**config.mk**
```make
export PLATFORM = asap7
export DESIGN_NAME = switch_debounce_sampler_flat
export DESIGN_NICKNAME = d
export VERILOG_FILES = /design/src/rtl/switch_debounce_sampler_if.sv /design/src/rtl/switch_debounce_sampler.sv /design/src/flat_wrapper.sv
export SDC_FILE = /design/constraint.sdc
export NUM_CORES = 1
export LEC_CHECK = 0
export BUFFER_PORTS_ARGS = -buffer_cell BUFx2_ASAP7_75t_R
export CELL_PAD_IN_SITES_DETAIL_PLACEMENT = 1
export CELL_PAD_IN_SITES_GLOBAL_PLACEMENT = 1
export CORE_MARGIN = 2
export CORE_UTILIZATION = 30
export CORNER = BC
export DETAILED_ROUTE_END_ITERATION = 10
export GPL_ROUTABILITY_DRIVEN = 0
export PLACE_DENSITY = 0.55
export SLEW_MARGIN = 5
export SYNTH_ARGS = -nofsm -noshare
export SYNTH_HDL_FRONTEND = slang
export SYNTH_SLANG_ARGS = --single-unit
```
**constraint.sdc**
```tcl
# times in ps, capacitances in fF
create_clock -name clk -period 265 [get_ports clk]
set_input_delay 79.5 -clock clk [delete_from_list [all_inputs] [get_ports clk]]
set_output_delay 79.5 -clock clk [all_outputs]
set_load 2 [all_outputs]
```
**src/rtl/switch_debounce_sampler_if.sv**
```systemverilog
// Valid/ack handshake carrying debounced switch values to the BCD converter.
interface switch_debounce_sampler_if #(
  parameter int WIDTH = 10
);
  logic [WIDTH-1:0] bin_num;
  logic             bin_valid;
  logic             bin_ack;
  logic             overrun;

  modport master (output bin_num, output bin_valid, output overrun, input bin_ack);
  modport slave  (input bin_num, input bin_valid, input overrun, output bin_ack);
endinterface

```
**src/rtl/switch_debounce_sampler.sv**
```systemverilog
// Synchronises and debounces the switch bus, then offers stable changes over a
// one-deep buffered valid/ack handshake. Optional counter debounce: SW_DEBOUNCE_EN.
module switch_debounce_sampler #(
  parameter int WIDTH           = 10,
  parameter int DEBOUNCE_CYCLES = 4
) (
  input  logic                       clk,
  input  logic                       reset_n,
  input  logic [WIDTH-1:0]           sw,
  switch_debounce_sampler_if.master  bin_if
);

  typedef enum logic [0:0] {
    IDLE    = 1'b0,
    PRESENT = 1'b1
  } state_t;

  logic [WIDTH-1:0] sync1_r;
  logic [WIDTH-1:0] sync_sw_r;
  logic [WIDTH-1:0] candidate_r;
  logic [WIDTH-1:0] last_val_r;
  logic [WIDTH-1:0] bin_num_r;
  logic [WIDTH-1:0] pending_val_r;
  logic             event_done_r;
  logic             bin_valid_r;
  logic             pending_flag_r;
  logic             overrun_r;
  state_t           state_r;
  logic             settled_s;
  logic             stable_s;
  logic             change_s;

  if (DEBOUNCE_CYCLES < 1 || DEBOUNCE_CYCLES > 65535) begin : g_bad_cycles
    $error("DEBOUNCE_CYCLES out of range 1..65535");
  end

`ifdef SW_DEBOUNCE_EN
  localparam logic [15:0] CNT_MAX = 16'(DEBOUNCE_CYCLES - 1);
  logic [15:0] stable_cnt_r;

  // Counts consecutive matching samples, saturating at CNT_MAX.
  always_ff @(posedge clk or negedge reset_n) begin
    if (!reset_n) begin
      stable_cnt_r <= 16'd0;
    end else if (sync_sw_r != candidate_r) begin
      stable_cnt_r <= 16'd0;
    end else if (stable_cnt_r != CNT_MAX) begin
      stable_cnt_r <= stable_cnt_r + 16'd1;
    end else begin
      stable_cnt_r <= stable_cnt_r;
    end
  end

  assign settled_s = (stable_cnt_r == CNT_MAX);
`else
  assign settled_s = 1'b1;
`endif

  // Two-flop synchroniser for the asynchronous switch bus.
  always_ff @(posedge clk or negedge reset_n) begin
    if (!reset_n) begin
      sync1_r   <= {WIDTH{1'b0}};
      sync_sw_r <= {WIDTH{1'b0}};
    end else begin
      sync1_r   <= sw;
      sync_sw_r <= sync1_r;
    end
  end

  // event_done_r limits each candidate reload to a single stable event.
  assign stable_s = (sync_sw_r == candidate_r) && settled_s && !event_done_r;
  assign change_s = stable_s && (candidate_r != last_val_r);

  // Candidate tracking: reload on any difference, remember the event was taken.
  always_ff @(posedge clk or negedge reset_n) begin
    if (!reset_n) begin
      candidate_r  <= {WIDTH{1'b0}};
      event_done_r <= 1'b0;
    end else if (sync_sw_r != candidate_r) begin
      candidate_r  <= sync_sw_r;
      event_done_r <= 1'b0;
    end else if (stable_s) begin
      event_done_r <= 1'b1;
    end else begin
      event_done_r <= event_done_r;
    end
  end

  // Handshake FSM with one pending slot behind the presented value.
  always_ff @(posedge clk or negedge reset_n) begin
    if (!reset_n) begin
      state_r        <= IDLE;
      bin_num_r      <= {WIDTH{1'b0}};
      bin_valid_r    <= 1'b0;
      pending_val_r  <= {WIDTH{1'b0}};
      pending_flag_r <= 1'b0;
      last_val_r     <= {WIDTH{1'b0}};
      overrun_r      <= 1'b0;
    end else begin
      overrun_r <= 1'b0;
      case (state_r)
        IDLE: begin
          if (change_s) begin
            bin_num_r   <= candidate_r;
            bin_valid_r <= 1'b1;
            last_val_r  <= candidate_r;
            state_r     <= PRESENT;
          end
        end
        PRESENT: begin
          if (bin_if.bin_ack) begin
            if (pending_flag_r) begin
              bin_num_r <= pending_val_r;
              if (change_s) begin
                pending_val_r <= candidate_r;
                last_val_r    <= candidate_r;
              end else begin
                pending_flag_r <= 1'b0;
              end
            end else if (change_s) begin
              // Accepted and refilled in the same cycle: valid stays high.
              bin_num_r  <= candidate_r;
              last_val_r <= candidate_r;
            end else begin
              bin_valid_r <= 1'b0;
              state_r     <= IDLE;
            end
          end else if (change_s) begin
            pending_val_r  <= candidate_r;
            pending_flag_r <= 1'b1;
            overrun_r      <= pending_flag_r;
            last_val_r     <= candidate_r;
          end
        end
        default: begin
          state_r     <= IDLE;
          bin_valid_r <= 1'b0;
        end
      endcase
    end
  end

  assign bin_if.bin_num   = bin_num_r;
  assign bin_if.bin_valid = bin_valid_r;
  assign bin_if.overrun   = overrun_r;

endmodule
```
**src/flat_wrapper.sv**
```systemverilog
// flat-port wrapper written by rule: the top's interface ports become plain ports
module switch_debounce_sampler_flat 
#(
  parameter int WIDTH           = 10,
  parameter int DEBOUNCE_CYCLES = 4
)
  (clk, reset_n, sw, bin_if_bin_num, bin_if_bin_valid, bin_if_overrun, bin_if_bin_ack);
  switch_debounce_sampler_if #(.WIDTH(WIDTH)) bin_if_i ();
  input  logic clk;
  input  logic reset_n;
  input  logic [WIDTH-1:0] sw;
  output wire logic [$bits(bin_if_i.bin_num)-1:0] bin_if_bin_num;
  output wire logic [$bits(bin_if_i.bin_valid)-1:0] bin_if_bin_valid;
  output wire logic [$bits(bin_if_i.overrun)-1:0] bin_if_overrun;
  input wire logic [$bits(bin_if_i.bin_ack)-1:0] bin_if_bin_ack;
  assign bin_if_bin_num = bin_if_i.bin_num;
  assign bin_if_bin_valid = bin_if_i.bin_valid;
  assign bin_if_overrun = bin_if_i.overrun;
  assign bin_if_i.bin_ack = bin_if_bin_ack;
  switch_debounce_sampler #(.WIDTH(WIDTH), .DEBOUNCE_CYCLES(DEBOUNCE_CYCLES)) u_core (.clk(clk), .reset_n(reset_n), .sw(sw), .bin_if(bin_if_i));
endmodule
```
==> metrics.md <==
| Metric | Value |
|---|---|
| # rows | `44` |
| Post-synth top area cell | `DFFASRHQNx1` |
| VDD IR max | `between 2 and 3 mV` |
| Cts bufs inserted | `9` |
| DRT M2 WL | `about 360 um` |
| Final Core Density | `between 30% and 40%` |
| Die area | `roughly 260 um2` |
| Setup TNS | `0 ps` |
| Worst setup EP type | `flip-flop` |
| Worst-skew pair later-pin latency | `around 47 ps` |
| Top-area cell type share of the netlist area | `56.3%` |
| Global-route wire length before repair | `1.39 mm` |
| CP max stage cell | `DFFASRHQNx1` |
| Most area-consuming cells after synthesis | `DFFASRHQNx1, INVx1, OR5x1` |
| Final number of max-transition violations | `0` |
| Power, Total | `roughly 750 uW` |
| Worst rel slew slack | `around 72%` |
| CP max stage delay | `between 50 and 60 ps` |
| Grt total ovfl | `0` |
| CP Data Arrival Time | `around 280 ps` |
| Clock root cell | `BUFx4` |
| Fmax | `4170 MHz` |
| Syn avg cell area | `0.162 um2` |
| Synth Cell Area | `~44 um2` |
| CTS tree | `done` |
| DRC | `0` |
| Max cap viols | `0` |
| Wirelength, routed | `between 800 and 900 um` |
| Sequential area share after synthesis | `a little under three fifths` |
| Die width | `roughly 16 um` |
| Total track usage | `between 4 and 5%` |
| CTS sink count | `65` |
| CTS HTree Levels | `3` |
| Final design area excluding fillers | `between 50 and 60 um2` |
| First DRT Iteration DRCs | `50` |
| Power Dens Cells | `14400 nW/um2` |
| First-pass detailed-route iteration total | `4` |
| Area growth syn-to-layout | `19.6%` |
| RSZ-0062 raised after global routing | `no` |
| DR top layer | `M5` |
| Top FF cell, synth | `DFFASRHQNx1` |
| Initial core utilization | `a little under a third` |
| Cts hold-fix bufs | `0` |
| Worst Tran Pin Value | `slightly below 90 ps` |
| Vias per cell | `slightly above 6` |
| Clock Path Buffers | `2` |
| Wire length on M4 | `around 52 um` |
| Reg clk slew, reported paths | `around 15 ps` |
| ANT cells | `0` |
| CP cell instances | `XOR2x1 -> AO221x1 -> OR3x2 -> OR5x1 -> OA211x2` |
| Layout Skew | `~3.2 ps` |
| Core Box Area | `142 um2` |
| Pleak | `around 23 nW` |
| Tcrit/Tclk final | `around nine tenths` |
| FFs w/ async S/R, synth | `100%` |
| Yosys warns | `1` |
| Synth Register Bits | `65` |
| Vias in the first global route | `roughly 2600` |
| Routed M3 length | `around 400 um` |
| IO Count | `25` |
| Fraction of layout cells with a size suffix above 1 | `27.8%` |
| Hold crit path type | `primary input to flip-flop` |
| Final ANT Viol Nets | `0` |
| Vias after detailed routing | `approximately 2800` |
| Cells after synthesis | `270` |
| CTS resizes | `0` |
| Area of placed instances | `50.5 um2` |
| Final Critical Period | `240 ps` |
| Number of library cell types mapped by synthesis | `30` |
| Port buffer count | `24` |
| Post-CTS Setup Bufs | `0` |
| Status | `completed` |
| Fin nets | `375` |
| Hpwl dp | `between 500 and 600 um` |
| Largest net degree at the start of global routing | `34` |
| Drt wl/cell | `between 1.5 and 2 um` |
| Final Hold Vio Count | `0` |
| Overall die height | `between 15 and 20 um` |
| CP required | `between 300 and 400 ps` |
| # setup viols final | `0` |
| CP max FO | `33` |
| Startpoint types | `flip-flop` |
| Crit Path Category | `flip-flop to flip-flop` |
-- per-stage QoR --
| step | hold WS [ps] | setup WS [ps] | cells |
|---|---|---|---|
| 2_1_floorplan | 30.8 | 51.9 | 334 |
| 3_3_place_gp | 30.9 | 33.7 | 439 |
| 3_5_place_dp | 31.2 | 29.2 | 439 |
| 4_1_cts | 28.7 | 27.0 | 455 |
| 5_1_grt | 26.1 | 17.7 | 455 |
| 6_report | 30.8 | 25.3 | 455 |
-- metal layers --
metal	global-route usage, %	up-vias
M7	0	-
M1	-	1027
M4	1.80	21
M5	1.68	0
M2	9.25	1623
M6	0	0
M3	7.95	101
-- cell usage in the layout, fill, tap and decap left out, drive strengths merged --
cell / instances
AO21: 1
OR2: 2
AND3: 3
NOR3: 2
AND2: 3
AO221: 3
OR4: 7
AOI211: 1
AOI21: 4
OA211: 10
XNOR2: 14
AND4: 3
AOI22: 11
OR5: 20
XOR2: 3
INV: 62
OA21: 21
TIEHI: 65
OR3: 3
NOR2: 3
AND5: 1
NAND2: 12
NAND3: 1
BUF: 46
OA31: 1
DFFASRHQN: 65
-- cell usage after synthesis (4+ instances only) --
master,number
INVx1,61
AOI21x1,4
OA21x2,21
DFFASRHQNx1,65
OR5x1,20
NAND2x1,12
XNOR2x2,14
OR4x1,7
AOI22x1,11
OA211x2,10
BUFx2,11
-- power breakdown --
group / leakage (nW) / switching (mW) / total (mW) / internal (mW)
registers: 7.19 / 0.0290 / 0.328 / 0.299
logic: 14.8 / 0.0623 / 0.129 / 0.0666
clock network: 1.47 / 0.131 / 0.295 / 0.164
-- worst max-delay path: cells and delay by family (launching register included) --
kind,cells,cell delay (ps)
AO/OA/AOI/OAI,2,54
XOR/XNOR,1,23
flip-flops,1,57
AND/OR/NAND/NOR,2,96
-- final timing paths --
| kind | startpoint | end | slack [ps] | depth (start not counted) |
|---|---|---|---|---|
| max | u_core.candidate_r[5] | u_core.bin_if.bin_num[0] | 25 | 5 |
| min | sw[0] | u_core.sync1_r[0] | 31 | 1 |
| max reg2reg | u_core.candidate_r[5] | u_core.bin_if.bin_num[0] | 25 | 5 |
| min reg2reg | u_core.sync1_r[7] | u_core.sync_sw_r[7] | 31 | 1 |
| max in group asynchronous | reset_n | u_core.sync_sw_r[8] | 172 | 2 |
| min in group asynchronous | reset_n | u_core.bin_if.bin_num[3] | 38 | 1 |
-- final cells by class --
type                    count  area (um2)
fillers                   817        90.1
flip-flops and latches     65        24.6
multi-input cells         129        15.3
tie cells                  65        2.84
inverters                  61        2.67
well taps                  88        2.57
repair buffers             31        2.48
clock buffers              15        1.78
clock inverters             1      0.0729
-- sequential cells by signal, indices dropped and copies added, names as in the netlist --
name and count:
u_core.state_r 1, u_core.sync1_r 10, u_core.bin_if.bin_num 10, u_core.sync_sw_r 10
u_core.last_val_r 10, u_core.pending_flag_r 1, u_core.bin_if.bin_valid 1, u_core.pending_val_r 10
u_core.bin_if.overrun 1, u_core.candidate_r 10, u_core.event_done_r 1
-- cell families after synthesis --
group / after synthesis / synth area share [%]
compound gates: 52 / 14.4
xor+xnor: 17 / 6.26
buf+inv: 75 / 8.66
flops: 65 / 56.3
other cells: 1 / 0.0999
simple gates: 60 / 14.3
(Power assumes the default switching activity.)
